==> src/rtl/reg_write_arbiter_if.sv <==
// Register-file write arbiter bus: WB request, long-latency result
// handshake, scoreboard lookup and the merged register-file write port.
interface reg_write_arbiter_if;
  logic        wb_reg_write;
  logic [4:0]  wb_wr_reg;
  logic [31:0] wb_wr_data;
  logic        lu_issue;
  logic [4:0]  lu_issue_reg;
  logic        lu_valid;
  logic [4:0]  lu_reg;
  logic [31:0] lu_data;
  logic        lu_ready;
  logic [4:0]  chk_reg1;
  logic [4:0]  chk_reg2;
  logic        busy1;
  logic        busy2;
  logic        pending;
  logic        reg_write;
  logic [4:0]  wr_reg;
  logic [31:0] wr_data;

  // Pipeline / hazard side drives requests and reads the write port.
  modport master (
    output wb_reg_write, wb_wr_reg, wb_wr_data,
    output lu_issue, lu_issue_reg, lu_valid, lu_reg, lu_data,
    output chk_reg1, chk_reg2,
    input  lu_ready, busy1, busy2, pending, reg_write, wr_reg, wr_data
  );

  // Arbiter side.
  modport slave (
    input  wb_reg_write, wb_wr_reg, wb_wr_data,
    input  lu_issue, lu_issue_reg, lu_valid, lu_reg, lu_data,
    input  chk_reg1, chk_reg2,
    output lu_ready, busy1, busy2, pending, reg_write, wr_reg, wr_data
  );
endinterface

==> src/rtl/reg_write_arbiter.sv <==
// Single-write-port arbiter: WB stage has priority, long-latency results
// wait in a one-entry skid buffer. Also tracks pending long-latency
// destinations in a 32-bit scoreboard for the hazard unit.
module reg_write_arbiter (
  input  logic                 clk,
  input  logic                 rst,
  reg_write_arbiter_if.slave   bus
);

  typedef struct packed {
    logic [4:0]  idx;
    logic [31:0] data;
  } wr_req_t;

  logic    buf_valid;
  wr_req_t buf_q;
  logic [31:0] sb;
  logic [31:0] sb_set, sb_clr, sb_nxt;

  logic wb_go, lu_acc, lu_wr;

  assign wb_go  = bus.wb_reg_write && (bus.wb_wr_reg != 5'd0);
  assign bus.lu_ready = !buf_valid && !rst;
  assign lu_acc = bus.lu_valid && bus.lu_ready;
  // Accepted result that actually targets a register (r0 results are dropped).
  assign lu_wr  = lu_acc && (bus.lu_reg != 5'd0);

  // Scoreboard next state: clear on the edge a long-latency result reaches
  // the port, set on issue; set wins a same-register race. sb[0] stays 0.
  always_comb begin
    sb_set = '0;
    sb_clr = '0;
    if (bus.lu_issue && bus.lu_issue_reg != 5'd0)
      sb_set[bus.lu_issue_reg] = 1'b1;
    if (!wb_go) begin
      if (buf_valid)  sb_clr[buf_q.idx]  = 1'b1;
      else if (lu_wr) sb_clr[bus.lu_reg] = 1'b1;
    end
    sb_nxt = ((sb & ~sb_clr) | sb_set) & 32'hFFFF_FFFE;
  end

  // Write-port selection and skid buffer fill/drain.
  always_ff @(posedge clk) begin
    if (rst) begin
      bus.reg_write <= 1'b0;
      bus.wr_reg    <= 5'd0;
      bus.wr_data   <= 32'd0;
      buf_valid     <= 1'b0;
      buf_q         <= '0;
      sb            <= '0;
    end else begin
      sb <= sb_nxt;
      if (wb_go) begin
        bus.reg_write <= 1'b1;
        bus.wr_reg    <= bus.wb_wr_reg;
        bus.wr_data   <= bus.wb_wr_data;
        // A result accepted under WB priority parks in the buffer.
        if (lu_wr) begin
          buf_valid  <= 1'b1;
          buf_q.idx  <= bus.lu_reg;
          buf_q.data <= bus.lu_data;
        end
      end else if (buf_valid) begin
        bus.reg_write <= 1'b1;
        bus.wr_reg    <= buf_q.idx;
        bus.wr_data   <= buf_q.data;
        buf_valid     <= 1'b0;
      end else if (lu_wr) begin
        bus.reg_write <= 1'b1;
        bus.wr_reg    <= bus.lu_reg;
        bus.wr_data   <= bus.lu_data;
      end else begin
        bus.reg_write <= 1'b0;
      end
    end
  end

  // Combinational lookups; sb[0] is always 0 so index 0 reads not-busy.
  assign bus.busy1   = sb[bus.chk_reg1];
  assign bus.busy2   = sb[bus.chk_reg2];
  assign bus.pending = |sb;

endmodule
==> src/flat_wrapper.sv <==
// flat-port wrapper written by rule: the top's interface ports become plain ports
module reg_write_arbiter_flat 
  (clk, rst, bus_wb_reg_write, bus_wb_wr_reg, bus_wb_wr_data, bus_lu_issue, bus_lu_issue_reg, bus_lu_valid, bus_lu_reg, bus_lu_data, bus_chk_reg1, bus_chk_reg2, bus_lu_ready, bus_busy1, bus_busy2, bus_pending, bus_reg_write, bus_wr_reg, bus_wr_data);
  reg_write_arbiter_if bus_i ();
  input  logic clk;
  input  logic rst;
  input wire logic [$bits(bus_i.wb_reg_write)-1:0] bus_wb_reg_write;
  input wire logic [$bits(bus_i.wb_wr_reg)-1:0] bus_wb_wr_reg;
  input wire logic [$bits(bus_i.wb_wr_data)-1:0] bus_wb_wr_data;
  input wire logic [$bits(bus_i.lu_issue)-1:0] bus_lu_issue;
  input wire logic [$bits(bus_i.lu_issue_reg)-1:0] bus_lu_issue_reg;
  input wire logic [$bits(bus_i.lu_valid)-1:0] bus_lu_valid;
  input wire logic [$bits(bus_i.lu_reg)-1:0] bus_lu_reg;
  input wire logic [$bits(bus_i.lu_data)-1:0] bus_lu_data;
  input wire logic [$bits(bus_i.chk_reg1)-1:0] bus_chk_reg1;
  input wire logic [$bits(bus_i.chk_reg2)-1:0] bus_chk_reg2;
  output wire logic [$bits(bus_i.lu_ready)-1:0] bus_lu_ready;
  output wire logic [$bits(bus_i.busy1)-1:0] bus_busy1;
  output wire logic [$bits(bus_i.busy2)-1:0] bus_busy2;
  output wire logic [$bits(bus_i.pending)-1:0] bus_pending;
  output wire logic [$bits(bus_i.reg_write)-1:0] bus_reg_write;
  output wire logic [$bits(bus_i.wr_reg)-1:0] bus_wr_reg;
  output wire logic [$bits(bus_i.wr_data)-1:0] bus_wr_data;
  assign bus_i.wb_reg_write = bus_wb_reg_write;
  assign bus_i.wb_wr_reg = bus_wb_wr_reg;
  assign bus_i.wb_wr_data = bus_wb_wr_data;
  assign bus_i.lu_issue = bus_lu_issue;
  assign bus_i.lu_issue_reg = bus_lu_issue_reg;
  assign bus_i.lu_valid = bus_lu_valid;
  assign bus_i.lu_reg = bus_lu_reg;
  assign bus_i.lu_data = bus_lu_data;
  assign bus_i.chk_reg1 = bus_chk_reg1;
  assign bus_i.chk_reg2 = bus_chk_reg2;
  assign bus_lu_ready = bus_i.lu_ready;
  assign bus_busy1 = bus_i.busy1;
  assign bus_busy2 = bus_i.busy2;
  assign bus_pending = bus_i.pending;
  assign bus_reg_write = bus_i.reg_write;
  assign bus_wr_reg = bus_i.wr_reg;
  assign bus_wr_data = bus_i.wr_data;
  reg_write_arbiter u_core (.clk(clk), .rst(rst), .bus(bus_i));
endmodule
==> config.mk <==
export PLATFORM = asap7
export DESIGN_NAME = reg_write_arbiter_flat
export DESIGN_NICKNAME = d
export VERILOG_FILES = /design/src/rtl/reg_write_arbiter_if.sv /design/src/rtl/reg_write_arbiter.sv /design/src/flat_wrapper.sv
export SDC_FILE = /design/constraint.sdc
export NUM_CORES = 1
export LEC_CHECK = 0
export CAP_MARGIN = 0
export CORE_MARGIN = 2
export CORE_UTILIZATION = 45
export CORNER = WC
export CTS_CLUSTER_DIAMETER = 8
export DETAILED_ROUTE_END_ITERATION = 16
export DONT_BUFFER_PORTS = 1
export PLACE_DENSITY = 0.69
export SETUP_SLACK_MARGIN = 40.0
export SLEW_MARGIN = 30
export SYNTH_ARGS = -nofsm -noshare
export SYNTH_HDL_FRONTEND = slang
export SYNTH_SLANG_ARGS = --single-unit
==> constraint.sdc <==
# times in ps, capacitances in fF
create_clock -name clk -period 462 [get_ports clk]
set_input_delay 92.4 -clock clk [delete_from_list [all_inputs] [get_ports clk]]
set_output_delay 92.4 -clock clk [all_outputs]
set_load 1 [all_outputs]
---- After elaboration in Yosys (flattened, before gate mapping) ----
Cells that the tools add are included.
storage, ports and cells
  register bits after elaboration ......... 108
  bits of input ports ..................... 94
  output and inout port bits .............. 42
  logic and storage cells ................. 60
cells by class
  order comparisons ....................... 8
  mux-type cells .......................... 23
  bitwise gates (word level) .............. 4
  reduce and logical (&&, ||, !) cells .... 17
operators with widths
  cell                  number
  $mux W32              7
  $and A32 B32 Y32      1
  $not A32 Y32          1
  $or A32 B32 Y32       1
  $reduce_or A32 Y1     1
  $lt A5 B6 Y1 const B  5
  $demux W1 S5          3
  $ge A5 B1 Y1 const B  3
  $mux W5               3
  $reduce_bool A5 Y1    3
  $bmux W1 S5           2
  $logic_and A1 B1 Y1   8
  $mux W1               8
  $reduce_bool A3 Y1    1
  $logic_not A1 Y1      2
  $reduce_and A2 Y1     1
  $reduce_or A2 Y1      1
  $not A1 Y1            1

---- Depth between registers and ports, before layout ----
Gate-level depths: netlist of the first run.
  word-level depth ........................ 10
  gate-level depth with buffers ........... 9
  mapped depth without buffers ............ 5

---- Worst setup path before layout of the first run ----
OpenSTA, ideal clock, no wires.
  path type ............................... input to output
  start point ............................. in bus_chk_reg1[1]
  end point ............................... out bus_busy1
  data arrival time ....................... 374.9 ps
  required time ........................... 369.6 ps
  slack ................................... -5.3 ps
  stages .................................. 6
  path buffers ............................ 2
  cells stage by stage .................... BUFx2 BUFx2 NAND2x1 OA211x2 OR5x1 AND4x1
on the way
  word-level cells in the longest chain between the ends .. 2
ends and longest elaborated chain
  item                           RTL line                 source
  start, declared                flat_wrapper.sv:15       input wire logic [$bits(bus_i.chk_reg1)-1:0] bus_chk_reg1;
  $bmux W1 S5                    reg_write_arbiter.sv:79  assign bus.busy1 = sb[bus.chk_reg1];
  $mux W1 (not written as such)  reg_write_arbiter.sv:79
  end, declared                  flat_wrapper.sv:18       output wire logic [$bits(bus_i.busy1)-1:0] bus_busy1;
Every way passes these cells. The select of a mux whose other input is x is not followed.

---- Worst setup path after layout of the first run ----
  start point ............................. reg u_core.sb[12]
  end point ............................... out bus_busy1
on the way
  word-level cells in the longest chain between the ends .. 2
ends and longest elaborated chain
  item                           RTL line                 source
  start, declared                reg_write_arbiter.sv:17  logic [31:0] sb;
  start signal, assigned         reg_write_arbiter.sv:52  sb <= sb_nxt;
  $bmux W1 S5                    reg_write_arbiter.sv:79
  $mux W1 (not written as such)  reg_write_arbiter.sv:79
Every way passes these cells. The select of a mux whose other input is x is not followed.

==> results.sh, run 1 <==
export IMPL_fin_ws_ps=-64.0
export IMPL_p_leak_nw=1230
export IMPL_wl_m2_um=916
export IMPL_wire_per_inst_um=2.57
export IMPL_route_m4_wl_um=302
export IMPL_critical_path_class="reg -> out"
export IMPL_diodes=0
export IMPL_yosys_register_bits=107
export IMPL_cap_violations=0
export IMPL_yosysSeqAreaShare=0.301
export IMPL_vias=7604
export IMPL_clockRootBuffer="BUFx4"
export IMPL_critPathCaptureType="output pin"
export IMPL_clk_latency_ps=104
export IMPL_ioPinCount=136
export IMPL_coreArea_um2=225
export IMPL_finalHoldViolations=0
export IMPL_synth_compound_area_frac=0.285
export IMPL_drive_gt1_frac=0.328
export IMPL_status="finished with violations"
export IMPL_track_usage=0.0753
export IMPL_synth_xor_area_frac=0
export IMPL_fmax_mhz=1900
export IMPL_min_period_ps=526
export IMPL_finish_net_count=933
export IMPL_reg_top3="u_core.buf_q x37, u_core.bus.wr_data x32, u_core.sb x31"
export IMPL_die_w_um=19.2
export IMPL_cts_inserted_buffers=9
export IMPL_pre_cts_ws_ps=34.3
export IMPL_violations="negative setup slack"
export IMPL_drt_wl_total_mm=2.45
export IMPL_syn_to_final_growth_pct=0.788
export IMPL_initial_core_util=0.462
export IMPL_worstMarginPinSlew_ps=210
export IMPL_synth_comb_area_leader="compound AO/OA/AOI/OAI gates"
export IMPL_synth_warnings=1
export IMPL_tritoncts="built"
export IMPL_max_slew_margin=0.344
export IMPL_rsz0062_at_grt="yes"
export IMPL_largest_reg_flops=37
export IMPL_io_buffer_count=0
export IMPL_die_area_um2=368
export IMPL_totalNegativeSetupSlack_ps=-179
export IMPL_place_congestion=0.586
export IMPL_synth_distinct_cells=31
export IMPL_p_per_area_nw_per_um2=4570
export IMPL_synth_adder_area_share=0
export IMPL_worstSetupStartpointType="register"
export IMPL_clkSinkCount=107
export IMPL_die_y_um=19.2
export IMPL_netlist_area_um2=104
export IMPL_post_route_drc_count=0
export IMPL_critPathRequiredTime_ps=370
export IMPL_cp_max_fo=3
export IMPL_grt_max_degree=55
export IMPL_skew_ps=9.44
export IMPL_synth_nets=974
export IMPL_dpl_hpwl_mm=1.75
export IMPL_ant_nets=0
export IMPL_arrival_ps=434
export IMPL_placed_cells=860
export IMPL_fin_cells=954
export IMPL_grt_pass1_vias=6521
export IMPL_regMostFlops="u_core.buf_q"
export IMPL_viasPerCell=7.97
export IMPL_row_count=55
export IMPL_synth_cells=880
export IMPL_ir_worst_vdd_mv=1.91
export IMPL_nFillCells=1155
export IMPL_htreeDepth=3
export IMPL_clockBufferDepth=2
export IMPL_holdWs_ps=7.37
export IMPL_finalCritPeriodShare=1.14
export IMPL_first_pass_iters=4
export IMPL_grt_overflow_total=0
export IMPL_setup_viol_count_final=3
export IMPL_avgSynthCellArea_um2=0.118
export IMPL_cts_reportedPaths_clkPinSlew_ps=55
export IMPL_hp_class="in -> reg"
export IMPL_grt_pass1_wl_mm=3.54
export IMPL_synthSimpleGateAreaFrac=0.245
export IMPL_drv_slew=0
export IMPL_wl_m3_mm=1.08
export IMPL_drt_iter0_markers=264
## layout make-up
cell class	count	area, µm²	area share
Timing Repair Buffer	96	7.67	0.0734
Multi-Input combinational cell	537	55.1	0.527
Tap cell	110	3.21	0.0307
Clock buffer	10	1.36	0.0130
Clock inverter	6	2.10	0.0201
Inverter	88	3.89	0.0372
Sequential cell	107	31.2	0.298
## final timing paths
check	startpoint	end	slack (ps)	cells after the start
max	u_core.sb[12]	bus_busy1	-64	5
min	bus_wb_wr_data[29]	u_core.bus.wr_data[29]	7	1
max reg2reg	u_core.buf_valid	u_core.bus.wr_data[28]	59	6
min reg2reg	u_core.bus.wr_reg[4]	u_core.bus.wr_reg[4]	99	2
## synthesized netlist by cell type, drive strengths merged
library cell,number,share of area
AO221,1,0.0014
NOR2,23,0.019
INV,88,0.037
NOR3,1,0.0015
AO22,2,0.0025
NAND2,117,0.099
DFFHQN,107,0.30
AO21,69,0.058
OR2,32,0.035
AND4,18,0.018
AO222,4,0.0067
OR5,9,0.010
AOI21,54,0.061
OAI21,1,0.0011
AND5,7,0.0079
OR3,6,0.0052
AND2,23,0.019
AO32,41,0.046
OR4,12,0.012
AND3,20,0.017
OA21,8,0.0079
OA211,89,0.10
BUF,148,0.13
## kinds of logic (layout without fill, tap and decap cells)
logic type	Yosys count	after routing
AND/OR/NAND/NOR	268	268
buffers and inverters	236	200
AO/OA/AOI/OAI	269	269
flip-flops	107	107
## per-stage QoR
step | power [mW] | utilization | cell area [µm²]
5_1_grt | 0.492 | 0.466 | 105
3_3_place_gp | 0.328 | 0.425 | 95.4
3_5_place_dp | 0.329 | 0.425 | 95.4
6_report | 0.478 | 0.466 | 105
2_1_floorplan | 0.352 | - | 105
4_1_cts | 0.476 | 0.456 | 102
## worst max-delay path, cell delays in order, from the launching register on
cell and delay (ps):
DFFHQNx1 110, NOR2x1 30, AO21x1 36, AO222x2 66, OR4x1 56, AND4x1 32
## cell usage in the layout, fill, tap and decap left out, types with 2 or more instances in the layout
cell / count
OA211x2: 89
NAND2x1: 113
INVx1: 86
CKINVDCx6p67: 2
AND3x1: 19
BUFx3: 2
NAND2x2: 4
OR2x4: 30
OR4x1: 12
OR2x2: 2
BUFx4: 9
AND5x1: 7
AOI21x1: 54
OA21x2: 8
BUFx6f: 7
BUFx2: 84
AND4x1: 18
AND2x2: 23
OR3x1: 5
AO22x1: 2
DFFHQNx1: 107
NOR2x1: 23
BUFx5: 3
AO32x1: 41
AO21x1: 69
AO222x2: 4
CKINVDCx10: 2
OR5x1: 8
## power breakdown
part           switching (mW)  internal [mW]  total (mW)
clock                  0.0906         0.0573       0.148
combinational          0.0418         0.0477      0.0904
sequential             0.0100          0.230       0.240
total                   0.142          0.335       0.478
## repair_timing
| item | 4_1_cts | 5_1_grt |
|---|---|---|
| resized for setup | 1 | 0 |
| hold endpoints to repair | 59 | 30 |
| setup buffers | 2 | 0 |
| setup endpoints to repair | 3 | 3 |
| hold buffers | 45 | 31 |
| pin swaps | 14 | 1 |
## routing by layer
layer	GRT usage	vias to the layer above	part of all wire
M1	-	2916	-
M2	0.161	4030	0.37
M3	0.140	561	0.44
M4	0.0346	97	0.12
M5	0.0343	0	0.062
M6	0	0	0
M7	0	-	0
No activity file was read; power rests on OpenSTA's default activity.
==> run 2, diff against run 1 <==
Settings changed: CELL_PAD_IN_SITES_DETAIL_PLACEMENT from default to 1, CELL_PAD_IN_SITES_GLOBAL_PLACEMENT from default to 1, CORE_UTILIZATION 45 to 30, PLACE_DENSITY 0.69 to 0.62.
==> run 2 against run 1 <==
The run still ends with negative setup slack unresolved. Die area is 39% higher. Non-clock buffer count is 16 higher. First-iteration DRC count is 30% lower. Power is 3.8% lower. Worst setup slack better by 0.94 ps. Combinational power is 2.7% higher. Sequential power hardly changed. Clock power is 14% lower. Cell count is 4.4% higher. Routed wire length is 14% higher. Clock-buffer cell count is 1 higher. Register-to-register slack worse by 8 ps. Largest cell class unchanged. Largest power group unchanged.
==> results.sh, run 2 (synthesis results as in run 1) <==
export IMPL_status="finished with violations"
export IMPL_violations="negative setup slack"
export IMPL_critical_path_class="reg -> out"
export IMPL_reg_top3="u_core.buf_q x37, u_core.bus.wr_data x32, u_core.sb x31"
export IMPL_hold_depth=1
export IMPL_drt_wl_total_mm=2.81
export IMPL_vias=7496
export IMPL_grt_pass1_wl_mm=4.04
export IMPL_pre_cts_ws_ps=31.7
export IMPL_nFillCells=1953
export IMPL_grt_overflow_total=0
export IMPL_viasPerCell=7.53
export IMPL_clk_latency_ps=103
export IMPL_wire_per_inst_um=2.82
export IMPL_seqPwrFrac=0.522
export IMPL_cts_inserted_buffers=9
export IMPL_hp_class="in -> reg"
export IMPL_first_pass_iters=6
export IMPL_ant_nets=0
export IMPL_power_frac_clock=0.277
export IMPL_place_congestion=0.548
export IMPL_p_per_area_nw_per_um2=4360
export IMPL_largest_reg_flops=37
export IMPL_finish_net_count=949
export IMPL_clkSinkCount=107
export IMPL_die_y_um=22.6
export IMPL_cap_violations=0
export IMPL_post_route_drc_count=0
export IMPL_rsz0062_at_grt="yes"
export IMPL_worstSetupStartpointType="register"
export IMPL_clockRootBuffer="BUFx4"
export IMPL_p_sw_frac=0.294
export IMPL_totalPowerFinal_mw=0.460
export IMPL_finalCritPeriodShare=1.14
export IMPL_drive_gt1_frac=0.341
export IMPL_ir_worst_vdd_mv=1.28
export IMPL_layout_commonest_cell="NAND2x1"
export IMPL_fin_cells=996
export IMPL_skew_ps=9.19
export IMPL_coreArea_um2=340
export IMPL_grt_pass1_vias=6977
export IMPL_use_m3=0.121
export IMPL_diodes=0
export IMPL_final_cell_mix="NAND2x1 (113), DFFHQNx1 (107), BUFx2 (97)"
export IMPL_p_leak_nw=1240
export IMPL_p_switching_mw=0.135
export IMPL_grt_m4_usage=0.0249
export IMPL_busiest_layer="M2"
export IMPL_comb_power_share=0.202
export IMPL_clockBufferDepth=2
export IMPL_worstMarginPinSlew_ps=136
export IMPL_cts_reportedPaths_clkPinSlew_ps=49
export IMPL_row_count=68
export IMPL_holdWs_ps=11.9
export IMPL_htreeDepth=3
export IMPL_drt_iter0_markers=186
export IMPL_regMostFlops="u_core.buf_q"
export IMPL_setup_viol_count_final=3
export IMPL_io_buffer_count=0
export IMPL_die_area_um2=510
export IMPL_track_usage=0.0632
export IMPL_fmax_mhz=1900
export IMPL_gr_usage_m2=0.135
export IMPL_tritoncts="built"
export IMPL_fin_ws_ps=-63.1
export IMPL_grt_max_degree=38
export IMPL_critPathRequiredTime_ps=370
export IMPL_finalHoldViolations=0
export IMPL_fin_util=0.310
export IMPL_dpl_hpwl_mm=2.08
export IMPL_cp_max_fo=4
export IMPL_max_slew_margin=0.576
export IMPL_placed_cells=892
export IMPL_syn_to_final_growth_pct=1.77
export IMPL_ioPinCount=136
export IMPL_arrival_ps=433
export IMPL_die_w_um=22.6
export IMPL_drv_slew=0
export IMPL_p_int_mw=0.324
export IMPL_worstRegToRegCells=6
export IMPL_critPathCaptureType="output pin"
export IMPL_min_period_ps=525
export IMPL_initial_core_util=0.305
[run 2: power groups by stage]
stage,Clock (mW),Combinational [mW],Sequential (mW)
2_1_floorplan,0,0.105,0.247
3_3_place_gp,0,0.0812,0.249
3_5_place_dp,0,0.0816,0.249
4_1_cts,0.130,0.0888,0.240
5_1_grt,0.137,0.0985,0.241
6_report,0.127,0.0928,0.240
[run 2: what timing repair did]
item                                    CTS  global route
endpoints found under the setup margin    3             9
gates resized for setup                   2             1
hold endpoints to repair                 57            35
pin swaps                                13             0
setup buffers                             5             0
hold buffers                             43            38
[run 2: critical path: stages, from the launching register on]
cell and delay [ps]:
DFFHQNx1 115, NOR2x1 29, AO21x1 36, AO222x2 65
OR4x1 53, AND4x1 32
[run 2: cell type report]
class,count,area (µm²),area share
multi-input cells,537,55.1,0.522
inverters,88,3.89,0.0369
clock buffers,11,1.24,0.0117
flip-flops and latches,107,31.2,0.296
clock inverters,5,1.21,0.0115
repair buffers,112,8.94,0.0847
well taps,136,3.97,0.0376
[run 2: through the flow]
step / instance area [µm²] / setup TNS (ps)
3_5_place_dp: 96.5 / 0
4_1_cts: 102 / -202
3_3_place_gp: 96.5 / 0
6_report: 106 / -183
5_1_grt: 106 / -247
2_1_floorplan: 105 / 0
[run 2: path summary, 6_finish.rpt]
kind                                          endpoint              from  slack [ps]
worst max register to register  u_core.bus.wr_data[26]  u_core.buf_valid          51
worst min register to register            u_core.sb[6]      u_core.sb[6]         108
worst max-delay path                         bus_busy2     u_core.sb[20]         -63
worst min-delay path                  u_core.buf_q[34]     bus_lu_reg[2]          12
[run 2: per-layer routing]
| layer | up-vias | wire (µm) |
|---|---|---|
| M5 | 0 | 166 |
| M2 | 4094 | 1130 |
| M4 | 103 | 227 |
| M3 | 351 | 1280 |
| M1 | 2948 | - |
| M6 | 0 | 0 |
| M7 | - | 0 |
